--- src/rtl/fifo_wr_arbiter.sv ---
// Round-robin arbiter sharing one FIFO write port among NUM_REQ producers.
// Each winner may keep the port for up to MAX_BURST accepted beats.
module fifo_wr_arbiter #(
    parameter int unsigned NUM_REQ   = 4,
    parameter int unsigned WIDTH     = 32,
    parameter int unsigned MAX_BURST = 4
) (
    input  logic                       clk,
    input  logic                       rst,
    input  logic [NUM_REQ-1:0]         req,
    input  logic [NUM_REQ*WIDTH-1:0]   req_data,
    output logic [NUM_REQ-1:0]         ack,
    input  logic                       fifo_full,
    output logic                       fifo_wr_en,
    output logic [WIDTH-1:0]           fifo_data,
    output logic                       grant_valid,
    output logic [$clog2(NUM_REQ)-1:0] grant_id
);

    localparam int unsigned IDW = $clog2(NUM_REQ);
    localparam int unsigned CW  = $clog2(MAX_BURST + 1);
    localparam logic [IDW-1:0] LAST_ID  = IDW'(NUM_REQ - 1);
    localparam logic [CW-1:0]  CNT_LAST = CW'(MAX_BURST - 1);

    typedef enum logic {IDLE, BURST} state_t;

    state_t         state, state_nxt;
    logic [IDW-1:0] last_grant, last_nxt, grant_nxt;
    logic [IDW-1:0] winner, cand;
    logic [CW-1:0]  beat_cnt, cnt_nxt;
    logic           found, accept;
    logic [WIDTH-1:0] slice [NUM_REQ];

    always_comb begin
        for (int unsigned i = 0; i < NUM_REQ; i++) begin
            slice[i] = req_data[i*WIDTH +: WIDTH];
        end
    end

    // Search upward from the producer after the last owner, wrapping around.
    always_comb begin
        found  = 1'b0;
        winner = '0;
        cand   = '0;
        for (int unsigned k = 1; k <= NUM_REQ; k++) begin
            cand = IDW'((32'(last_grant) + k) % NUM_REQ);
            if (!found && req[cand]) begin
                found  = 1'b1;
                winner = cand;
            end
        end
    end

    always_ff @(posedge clk) begin
        if (!rst) begin
            state      <= IDLE;
            grant_id   <= '0;
            last_grant <= LAST_ID;
            beat_cnt   <= '0;
        end else begin
            state      <= state_nxt;
            grant_id   <= grant_nxt;
            last_grant <= last_nxt;
            beat_cnt   <= cnt_nxt;
        end
    end

    assign grant_valid = (state == BURST);

    always_comb begin
        accept     = 1'b0;
        fifo_wr_en = 1'b0;
        ack        = '0;
        fifo_data  = '0;
        state_nxt  = state;
        grant_nxt  = grant_id;
        last_nxt   = last_grant;
        cnt_nxt    = beat_cnt;
        case (state)
            IDLE: begin
                if (found) begin
                    state_nxt = BURST;
                    grant_nxt = winner;
                    last_nxt  = winner;
                    cnt_nxt   = '0;
                end
            end
            BURST: begin
                accept        = req[grant_id] & ~fifo_full;
                fifo_wr_en    = accept;
                ack[grant_id] = accept;
                fifo_data     = slice[grant_id];
                // A dropped request ends the burst; a full FIFO just stalls it.
                if (!req[grant_id]) begin
                    state_nxt = IDLE;
                end else if (accept) begin
                    cnt_nxt = beat_cnt + CW'(1);
                    if (beat_cnt == CNT_LAST) begin
                        state_nxt = IDLE;
                    end
                end
            end
            default: state_nxt = IDLE;
        endcase
    end

endmodule

--- config.mk ---
export PLATFORM = ihp-sg13g2
export DESIGN_NAME = fifo_wr_arbiter
export DESIGN_NICKNAME = d
export VERILOG_FILES = /design/src/rtl/fifo_wr_arbiter.sv
export SDC_FILE = /design/constraint.sdc
export NUM_CORES = 1
export LEC_CHECK = 0
export BUFFER_PORTS_ARGS = -buffer_cell sg13g2_buf_2
export CAP_MARGIN = 5
export CORE_MARGIN = 20
export CORE_UTILIZATION = 36
export CTS_BUF_LIST = sg13g2_buf_4 sg13g2_buf_8
export CTS_CLUSTER_SIZE = 7
export DETAILED_ROUTE_END_ITERATION = 7
export GPL_TIMING_DRIVEN = 0
export HOLD_SLACK_MARGIN = 0.05
export PLACE_DENSITY = 0.82
export SETUP_SLACK_MARGIN = 0.4
export SLEW_MARGIN = 40
export SYNTH_ARGS = -nofsm -noshare
export SYNTH_HDL_FRONTEND = slang
export SYNTH_SLANG_ARGS = --single-unit
--- constraint.sdc ---
create_clock -name clk -period 1.11 [get_ports clk]
set_clock_uncertainty 0.2 [all_clocks]
set_input_delay 0.111 -clock clk [delete_from_list [all_inputs] [get_ports clk]]
set_output_delay 0.111 -clock clk [all_outputs]
set_load 0.05 [all_outputs]
Yosys cells after proc, flatten, opt, wreduce, memory -nomap -nowiden
Cells that the tools add are included.
{ "word_totals": {"register_bits": 8, "input_bits": 135, "out_inout_bits": 40, "elab_cells": 69} }
{ "classes": {"add_sub_neg": 5, "order_cmp": 7, "n_eq_ne": 4, "muxes": 35, "bitwise_logic": 5, "reduce_logical": 9} }
{ "ops": {"columns": ["cell", "n"], "rows": [
  ["$mux 32", 3],
  ["$bmux 32 s2", 1],
  ["$lt 2x3->1 const B", 5],
  ["$mux 1", 15],
  ["$bmux 1 s2", 5],
  ["$mux 3", 3],
  ["$mux 2", 4],
  ["$pmux 3 s2", 1],
  ["$add 2x1->2 const B", 2],
  ["$add 2x2->2 const B", 2],
  ["$and 4x4->4", 1],
  ["$logic_and 1x1->1", 4],
  ["$mux 4", 1],
  ["$ne 2x1->1 const B", 2],
  ["$add 3x1->3 const B", 1],
  ["$eq 3x2->1 const B", 1],
  ["$ge 3x3->1 const B", 1],
  ["$logic_not 1->1", 3],
  ["$not 2->3", 1],
  ["$reduce_and 3->1", 1],
  ["$demux 1 s2", 1],
  ["$ge 2x1->1 const B", 1],
  ["$ne 2x2->1 const B", 1],
  ["$not 1->1", 2],
  ["other kinds (3)", 3]
]} }

Depth between registers and ports, before layout
Gate-level depths: netlist (run 1).
{ "logic_depth": {"depth_word": 15, "ltp_mapped": 6, "mapped_depth_nobuf": 4} }

Worst setup path after synthesis (run 1)
No wires, ideal clock.
{ "synth_timing": {"path_type": "reg-to-output", "start": "register grant_id[1]", "end": "output port ack[0]", "arrival_ps": 1109, "t_required_ps": 799, "slack_ps": -310, "stages_incl_launch_ff": 6, "path_cell_list": "dfrbpq_1 > buf_16 > mux2_1 > nand3_1 > buf_4 > nor2_1"} }
{ "synth_between": {"elab_chain_cells": 6, "elab_cells_between_ends": 10, "classes_between": "2 x order compare; 5 x mux; 2 x bitwise; 1 x reduce/logical"} }
{ "synth_rtl": {"columns": ["item", "line_no", "rtl"], "rows": [
  ["start, declared", "17", "output logic [$clog2(NUM_REQ)-1:0] grant_id"],
  ["start signal, assigned", "62", "grant_id <= grant_nxt;"],
  ["$lt 2x3->1 (not written as such) / $ge 2x1->1 (equally long branches)", "91", "ack[grant_id] = accept;"],
  ["$logic_and 1x1->1 (not written as such)", "91", null],
  ["$mux 1 (not written as such)", "91", null],
  ["$demux 1 s2", "91", null],
  ["$and 4x4->4 (no source line) *", null, null],
  ["$mux 4 *", "79", "case (state)"],
  ["end, declared", "12", "output logic [NUM_REQ-1:0] ack,"]
]} }
Mark *: on every way between the ends. The rest lies on a longest branch, timed or not. The select of a mux whose other input is x is not followed.

Worst setup path in the final report (run 1)
{ "layout_timing": {"start": "register grant_id[0]", "end": "output port fifo_data[15]"} }
{ "layout_between": {"elab_chain_cells": 5} }
{ "layout_rtl": {"columns": ["item", "line_no", "rtl"], "rows": [
  ["$not 2->3 (not written as such)", "92", "fifo_data = slice[grant_id];"],
  ["$bmux 32 s2", "92", null],
  ["$mux 32 (not written as such) (2 in a row)", "92", null],
  ["$mux 32", "79", null],
  ["end, declared", "15", "output logic [WIDTH-1:0] fifo_data,"]
]} }
No other way between the ends. The select of a mux whose other input is x is not followed.

==> results of run 1 <==
==> cells by family after synthesis <==
group	Yosys count	synth area share [%]
AND/OR/NAND/NOR	63	21.23
multiplexers	36	48.44
buffers and inverters	20	8.640
AO/OA/AOI/OAI	16	6.732
flip-flops	8	14.69
other	1	0.2721
==> what timing repair did <==
item | 4_1_cts | 5_1_grt
setup buffers | 13 | 7
pin swaps | 5 | 2
resized for setup | 129 | 15
endpoints found under the setup margin | 48 | 48
endpoints found under the hold margin | 5 | 3
==> worst register-to-register path, stage by stage, from the launching register on <==
cell and delay [ns]:
dfrbpq_2 0.21, buf_2 0.10, mux2_1 0.16, nand3_1 0.10
buf_4 0.12, buf_1 0.07, a221oi_1 0.16, a21o_1 0.11
==> through the flow <==
step / total power, uW / worst slack [ns] / util (%) / cell area [sq um] / setup TNS [ns]
3_5_place_dp: 1618 / -0.5403 / 64.56 / 4587 / -17.97
4_1_cts: 2196 / -0.2372 / 81.66 / 5802 / -8.584
3_3_place_gp: 1565 / -0.1527 / 63.43 / 4507 / -2.280
5_1_grt: 2393 / -0.3342 / 85.47 / 6073 / -11.42
2_1_floorplan: 1258 / -0.1080 / - / 2928 / -2.211
6_report: 2324 / -0.2703 / 85.47 / 6073 / -9.333
==> metal layers <==
layer | track usage, % | vias up
Metal5 | 0 | -
Metal2 | 28.74 | 945
Metal4 | 0.3892 | 0
Metal1 | - | 1014
Metal3 | 15.01 | 52
==> report_power, final <==
part	internal, uW	total (uW)	switching (uW)
Sequential	415	434	18.7
Combinational	1070	1710	641
Clock	102	175	73.7
Total	1590	2320	733
==> path summary, 6_finish.rpt <==
kind | endpoint | cells past startpoint | from
setup / recovery | fifo_data[15] | 6 | grant_id[0]
hold / removal | grant_id[0] | 3 | req[1]
hold reg to reg | beat_cnt[0] | 2 | beat_cnt[0]
setup reg to reg | beat_cnt[1] | 7 | grant_id[1]
==> sequential cells by signal, summed over array words and instances (netlist names) <==
register and count:
beat_cnt 3, last_grant 2, grant_id 2, grant_valid 1
==> cells in the mapped netlist <==
master | n | share of area, %
and2_1 | 35 | 12
nand2b_1 | 3 | 1.0
nand3b_1 | 2 | 0.95
a21oi_1 | 4 | 1.4
buf_1 | 6 | 1.6
a22oi_1 | 2 | 0.81
inv_1 | 5 | 1.0
nand3_1 | 3 | 1.0
buf_16 | 1 | 1.7
nor2b_1 | 2 | 0.68
o21ai_1 | 3 | 1.0
or3_1 | 2 | 0.95
tiehi | 1 | 0.27
mux4_1 | 32 | 46
nor2_1 | 9 | 2.4
and3_1 | 1 | 0.48
mux2_1 | 4 | 2.7
a21o_1 | 4 | 1.9
buf_2 | 2 | 0.68
buf_4 | 5 | 2.7
a221oi_1 | 3 | 1.6
dfrbpq_1 | 8 | 15
nand4_1 | 1 | 0.41
buf_8 | 1 | 0.88
nand2_1 | 5 | 1.4
==> cells in the final DEF, fill, tap and decap left out, types with 5 or more instances in the layout <==
| cell type | synthesis | routed |
|---|---|---|
| and2_2 | 0 | 32 |
| buf_1 | 6 | 12 |
| buf_16 | 1 | 21 |
| buf_2 | 2 | 139 |
| buf_4 | 5 | 5 |
| buf_8 | 1 | 46 |
| dfrbpq_1 | 8 | 5 |
| inv_1 | 5 | 6 |
| mux4_1 | 32 | 32 |
| nor2_1 | 9 | 5 |
| tiehi | 1 | 8 |
==> cell type report <==
cell class | instances | area (sq um)
multi-input cells | 115 | 2126
repair buffers | 205 | 2976
clock inverters | 1 | 5.443
flip-flops and latches | 8 | 397.4
fillers | 235 | 1032
clock buffers | 3 | 43.55
plain buffers | 15 | 439.1
tie cells | 8 | 58.06
inverters | 5 | 27.22
==> results by group, run 1 <==
Worst setup path
  • Ordered list of cells on the worst path: buf_16, buf_16, buf_16, mux4_1, and2_2, buf_8
  • Top delay family on crit path: buffers and inverters
  • CP bufs+invs: 4
  • Crit end category: output port
  • CP max FO: 8
  • CP Launch Type: register
  • Library cell contributing the largest single delay on the critical path: mux4_1
  • Flop-to-flop setup slack: -0.22 ns
  • Cell with the most instances on the worst path: buf_16
  • Largest stage delay on the critical path: approximately 0.23 ns
  • Critical path type: register to output port
  • Worst path arrival time: 1.07 ns
  • Critical Path RT: ~0.80 ns

Route
  • Top routing layer in use: Metal4
  • Post-route DRC: 0
  • DRT Pass-1 Iters: 4
  • Length of routed Metal3 wiring: 5025 microns
  • Number of nets with antenna violations after detailed routing: 0
  • Detailed-route via count: between 2000 and 2500
  • Routed length per instance: 36.07 microns
  • Total routed wire length on the Metal2 layer: 7681 microns
  • Detailed-route wire length: ~13000 microns
  • DRT iter0 DRCs: roughly 110
  • Via density per instance: approximately 5.6
  • Detail Route Metal4 WL: 279 microns

Finish
  • Final cell count without fillers: 360
  • Ant diodes: 0
  • Area Overhead vs Synth: 127.7%
  • Layout cell share with drive strength beyond 1: 70.56%
  • Net count, final: 496

Global routing
  • Number of antenna violations at the first check in global routing: 0
  • Wire length of the first global-routing pass: approximately 18000 microns
  • Leftover overflow at the end of global routing: 0
  • Vias in the first global route: 2112
  • Pin count of the biggest net entering global routing: 9
  • Total global-route track usage: 10.58%

STA
  • Fin. max-slew vios: 0
  • Worst hold slack after final layout: ~0.019 ns
  • Min cycle time layout: 1.380 ns
  • RSZ-0062 raised after global routing: true
  • Final critical-path setup slack: -0.2703 ns
  • Final hold violation count: 0
  • Slew @ Worst Pin: approximately 0.19 ns
  • Upper clock frequency limit: 0.7245 GHz
  • Final count of negative-setup-slack endpoints: 45
  • Slew headroom: 92.43%
  • Final critical-path share of the clock period: 124.4%
  • Number of max-fanout violations in the final report: 0

Clocking
  • Clock latency on the worst-skew pair: 0.17 ns
  • Clock transition time at the flip-flop clock pins of the worst setup and hold paths: around 0.030 ns
  • Num CTS Buffers: 3
  • TritonCTS sink count: 8
  • H-tree depth: 1
  • CTS Root Cell: buf_4
  • Clock buffer depth: 2
  • TritonCTS clock tree: done

Floorplanning
  • Die span in y: 126.1 microns
  • Tap cell count: 0
  • Initial cell density of the core: ~38%
  • I/O pin count: 175
  • Core area: 0.007105 sq mm
  • Horiz. Die Dim: 126.1 microns
  • Total Die Area: 0.01589 sq mm
  • Site Rows: 22

Place
  • Post-DP HPWL: 9797 microns
  • Quantity of I/O buffers inserted on ports: 174
  • Placer congestion estimate: 0.6378
  • Cell count after placement: 336

Outcome
  • Status: finished, violations left
  • Failing checks: setup timing

Synthesis
  • Warnings, synthesis: 1
  • Average cell area after synthesis: about 19 sq um
  • Part of the Yosys area used for sequential elements: 14.69%
  • Register bit total from synthesis: 8
  • Number of library cell types mapped by synthesis: 25
  • Cell count after synthesis: around 140
  • Synth Cell Area: 0.002667 sq mm

Worst hold path
  • Worst min-delay path category: input port to register

Pwr
  • Peak supply drop: 9.596 mV
  • PwrDens: approximately 380 mW/mm^2
  • Cell leakage power: approximately 0.16 uW

Run
  • Reported max-cap violation count: 0
(Power assumes the default switching activity.)
==> inputs of run 2 (changes only) <==
--- a/config.mk
+++ b/config.mk
@@ -14,7 +14,7 @@
 export DETAILED_ROUTE_END_ITERATION = 7
 export GPL_TIMING_DRIVEN = 0
 export HOLD_SLACK_MARGIN = 0.05
-export PLACE_DENSITY = 0.82
+export PLACE_DENSITY = 0.85
 export SETUP_SLACK_MARGIN = 0.4
 export SLEW_MARGIN = 40
 export SYNTH_ARGS = -nofsm -noshare
==> run 2 against run 1 <==
Net effect:
- the flow still finishes with violations (setup timing)
- setup slack improved by 0.035 ns
- count of clock-buffer cells in the layout unchanged
- global-route usage decreased by 0.71 points
- critical path depth unchanged
- sequential share of layout area increased by 0.18 points
- worst hold slack got worse by 0.0094 ns
- combinational power decreased by 5%
- flip-flop and latch count unchanged
- first-iteration DRC count increased by 23%
- core utilization decreased by 2.3 points
==> results by group, run 2 (synthesized netlist as in run 1, its figures left out) <==
Clocking
  • Clock latency on the worst-skew pair: 0.17 ns (about the same)
  • Clock transition time at the flip-flop clock pins of the worst setup and hold paths: 0.03 ns (about the same)
  • TritonCTS clock tree: done
  • TritonCTS sink count: 8 (unchanged)
  • Num CTS Buffers: 3 (unchanged)
  • H-tree depth: 1 (unchanged)
  • Clock buffer depth: 2 (unchanged)
  • CTS Root Cell: buf_4

Floorplanning
  • Total Die Area: 0.01589 sq mm (unchanged)
  • Site Rows: 22 (unchanged)
  • Tap cell count: 0 (unchanged)
  • Core area: 0.007105 sq mm (unchanged)
  • Initial cell density of the core: 37.54% (unchanged)
  • Die span in y: 126.1 microns (unchanged)
  • Horiz. Die Dim: 126.1 microns (unchanged)
  • I/O pin count: 175 (unchanged)

Finish
  • Commonest non-fill, non-tap cell in the layout: buf_2
  • Fillcell total: 254 (+8.1%)
  • Net count, final: 498 (+0.40%)
  • Final cell count without fillers: 362 (+0.56%)
  • Finished Core Util: 83.17% (-2.3 points)
  • Top library cells by usage in the layout, fill and taps aside: buf_2 (144), buf_8 (47), mux4_1 (32), and2_2 (32), buf_16 (15)
  • Area Overhead vs Synth: 121.6%
  • Largest registers: beat_cnt x3, grant_id x2, last_grant x2
  • Layout cell share with drive strength beyond 1: 71.27% (+0.72 points)
  • Number of flip-flops in the largest register: 3 (unchanged)
  • Ant diodes: 0 (unchanged)
  • Register with the most flip-flops: beat_cnt

STA
  • Number of max-fanout violations in the final report: 0 (unchanged)
  • Fin. max-slew vios: 0 (unchanged)
  • RSZ-0062 raised after global routing: true
  • Slew headroom: 92.23% (-0.20 points)
  • Worst hold slack after final layout: 0.009816 ns (-0.009359 ns)
  • Min cycle time layout: 1.345 ns (-0.03543 ns)
  • Final critical-path share of the clock period: 121.2% (-3.2 points)
  • Final count of negative-setup-slack endpoints: 45 (unchanged)
  • Final hold violation count: 0 (unchanged)
  • Upper clock frequency limit: 0.7435 GHz (+2.6%)
  • Final critical-path setup slack: -0.2349 ns (+0.03543 ns)
  • Total negative slack for setup checks: -8.527 ns (+0.8059 ns)
  • Slew @ Worst Pin: 0.1947 ns (+0.005002 ns)

Worst setup path
  • Critical Path RT: 0.80 ns (about the same)
  • Worst path arrival time: 1.03 ns (-0.04 ns)
  • Logic depth of the worst register-to-register path: 8 (+1)
  • Beginning of the worst register-to-register path: grant_id[1]
  • Worst Setup EP: fifo_data[0]
  • Endpoint of the worst register-to-register path: beat_cnt[1]
  • Flop-to-flop setup slack: -0.19 ns (+0.03 ns)
  • Crit end category: output port
  • CP max FO: 5 (-3)
  • Critical Path Source: grant_id[0]
  • CP Launch Type: register
  • Critical path type: register to output port

Pwr
  • Combinational cell fraction of total power: 72.9% (-0.9 points)
  • Proportion of power drawn by flip-flops and latches: 19.3% (+0.6 points)
  • Switching share of power: 31.74% (+0.19 points)
  • Switching power total: 711.4 uW (-2.9%)
  • Int Power: 1530 uW (-3.8%)
  • PwrDens: 379.3 mW/mm^2 (-0.86%)
  • Final Total Pwr: 2242 uW (-3.5%)
  • Cell leakage power: 0.1647 uW (+1.7%)
  • Clock network fraction of total power: 7.8% (+0.3 points)
  • Peak supply drop: 6.277 mV (-35%)

Global routing
  • Pin count of the biggest net entering global routing: 9 (unchanged)
  • Vias in the first global route: 2143 (+1.5%)
  • Leftover overflow at the end of global routing: 0 (unchanged)
  • Number of antenna violations at the first check in global routing: 0 (unchanged)
  • Wire length of the first global-routing pass: 16730 microns (-6.0%)
  • Total global-route track usage: 9.867% (-0.71 points)

Route
  • Routed length per instance: 33.90 microns (-6.0%)
  • Post-route DRC: 0 (unchanged)
  • Via density per instance: 5.555 (-0.55%)
  • DRT Pass-1 Iters: 4 (unchanged)
  • Detail Route Metal4 WL: 385 microns (+38%)
  • Detailed-route via count: 2011 (unchanged)
  • Length of routed Metal3 wiring: 5157 microns (+2.6%)
  • Total routed wire length on the Metal2 layer: 6729 microns (-12%)
  • DRT iter0 DRCs: 133 (+23%)
  • Number of nets with antenna violations after detailed routing: 0 (unchanged)
  • Detailed-route wire length: 12270 microns (-5.5%)

Run
  • Reported max-cap violation count: 0 (unchanged)

Place
  • Placer congestion estimate: 0.6310 (-1.1%)
  • Post-DP HPWL: 9503 microns (-3.0%)
  • Quantity of I/O buffers inserted on ports: 174 (unchanged)
  • Cell count after placement: 336 (unchanged)

Worst hold path
  • Worst min-delay path category: input port to register

Outcome
  • Status: finished, violations left
  • Failing checks: setup timing
run 2: changes by cell type in the layout (fill, tap and decap cells not counted), sizes merged:
cell  previous run  this run
buf            223       225
run 2: timing repair:
item / CTS / global route
resized for setup: 126 / 10
pin swaps: 5 / 5
setup endpoints to repair: 48 / 48
setup buffers: 18 / 4
hold endpoints to repair: 4 / 3
run 2: worst min-delay path by stage:
stage | end | slack [ns] | startpoint | cells past startpoint
floorplan | grant_id[0] | 0.05 | req[1] | 2
finish | last_grant[0] | 0.01 | rst | 3
detailed placement | beat_cnt[0] | 0.15 | beat_cnt[0] | 2
CTS | last_grant[0] | 0.002 | rst | 3
global route | grant_id[0] | 0.01 | req[1] | 3
global placement | beat_cnt[0] | 0.13 | beat_cnt[0] | 2
run 2: power by group through the flow:
| stage | clock network, uW | logic [uW] | registers (uW) |
|---|---|---|---|
| 2_1_floorplan | 0 | 807 | 451 |
| 3_3_place_gp | 0 | 1130 | 435 |
| 3_5_place_dp | 0 | 1180 | 436 |
| 4_1_cts | 181 | 1560 | 433 |
| 5_1_grt | 193 | 1690 | 434 |
| 6_report | 175 | 1630 | 432 |
run 2: cell type report:
| cell class | instances | area [sq um] | area share (%) |
|---|---|---|---|
| buffer | 15 | 417.3 | 7.062 |
| sequential | 8 | 397.4 | 6.724 |
| multi-input combinational | 115 | 2137 | 36.17 |
| tie | 8 | 58.06 | 0.9825 |
| timing repair buffer | 207 | 2823 | 47.77 |
| clock buffer | 3 | 43.55 | 0.7369 |
| clock inverter | 1 | 5.443 | 0.09211 |
| inverter | 5 | 27.22 | 0.4605 |
run 2: worst max-delay path, cell delays in order (launching register included):
cell and delay [ns]:
dfrbpq_2 0.21, buf_16 0.09, buf_16 0.07, buf_16 0.06
mux4_1 0.23, and2_2 0.11, buf_8 0.09
run 2: metrics by stage:
| stage | setup WS [ns] | cell area (sq um) |
|---|---|---|
| floorplan | -0.1080 | 2928 |
| global placement | -0.1439 | 4507 |
| detailed placement | -0.5290 | 4587 |
| CTS | -0.2314 | 5757 |
| global route | -0.2754 | 5910 |
| finish | -0.2349 | 5910 |
run 2: per-layer routing:
layer,global-route usage (%),part of all wire [%],up-vias
Metal1,-,-,1019
Metal2,25.66,55,935
Metal3,15.01,42,57
Metal4,0.1796,3.1,0
Metal5,0,0,-
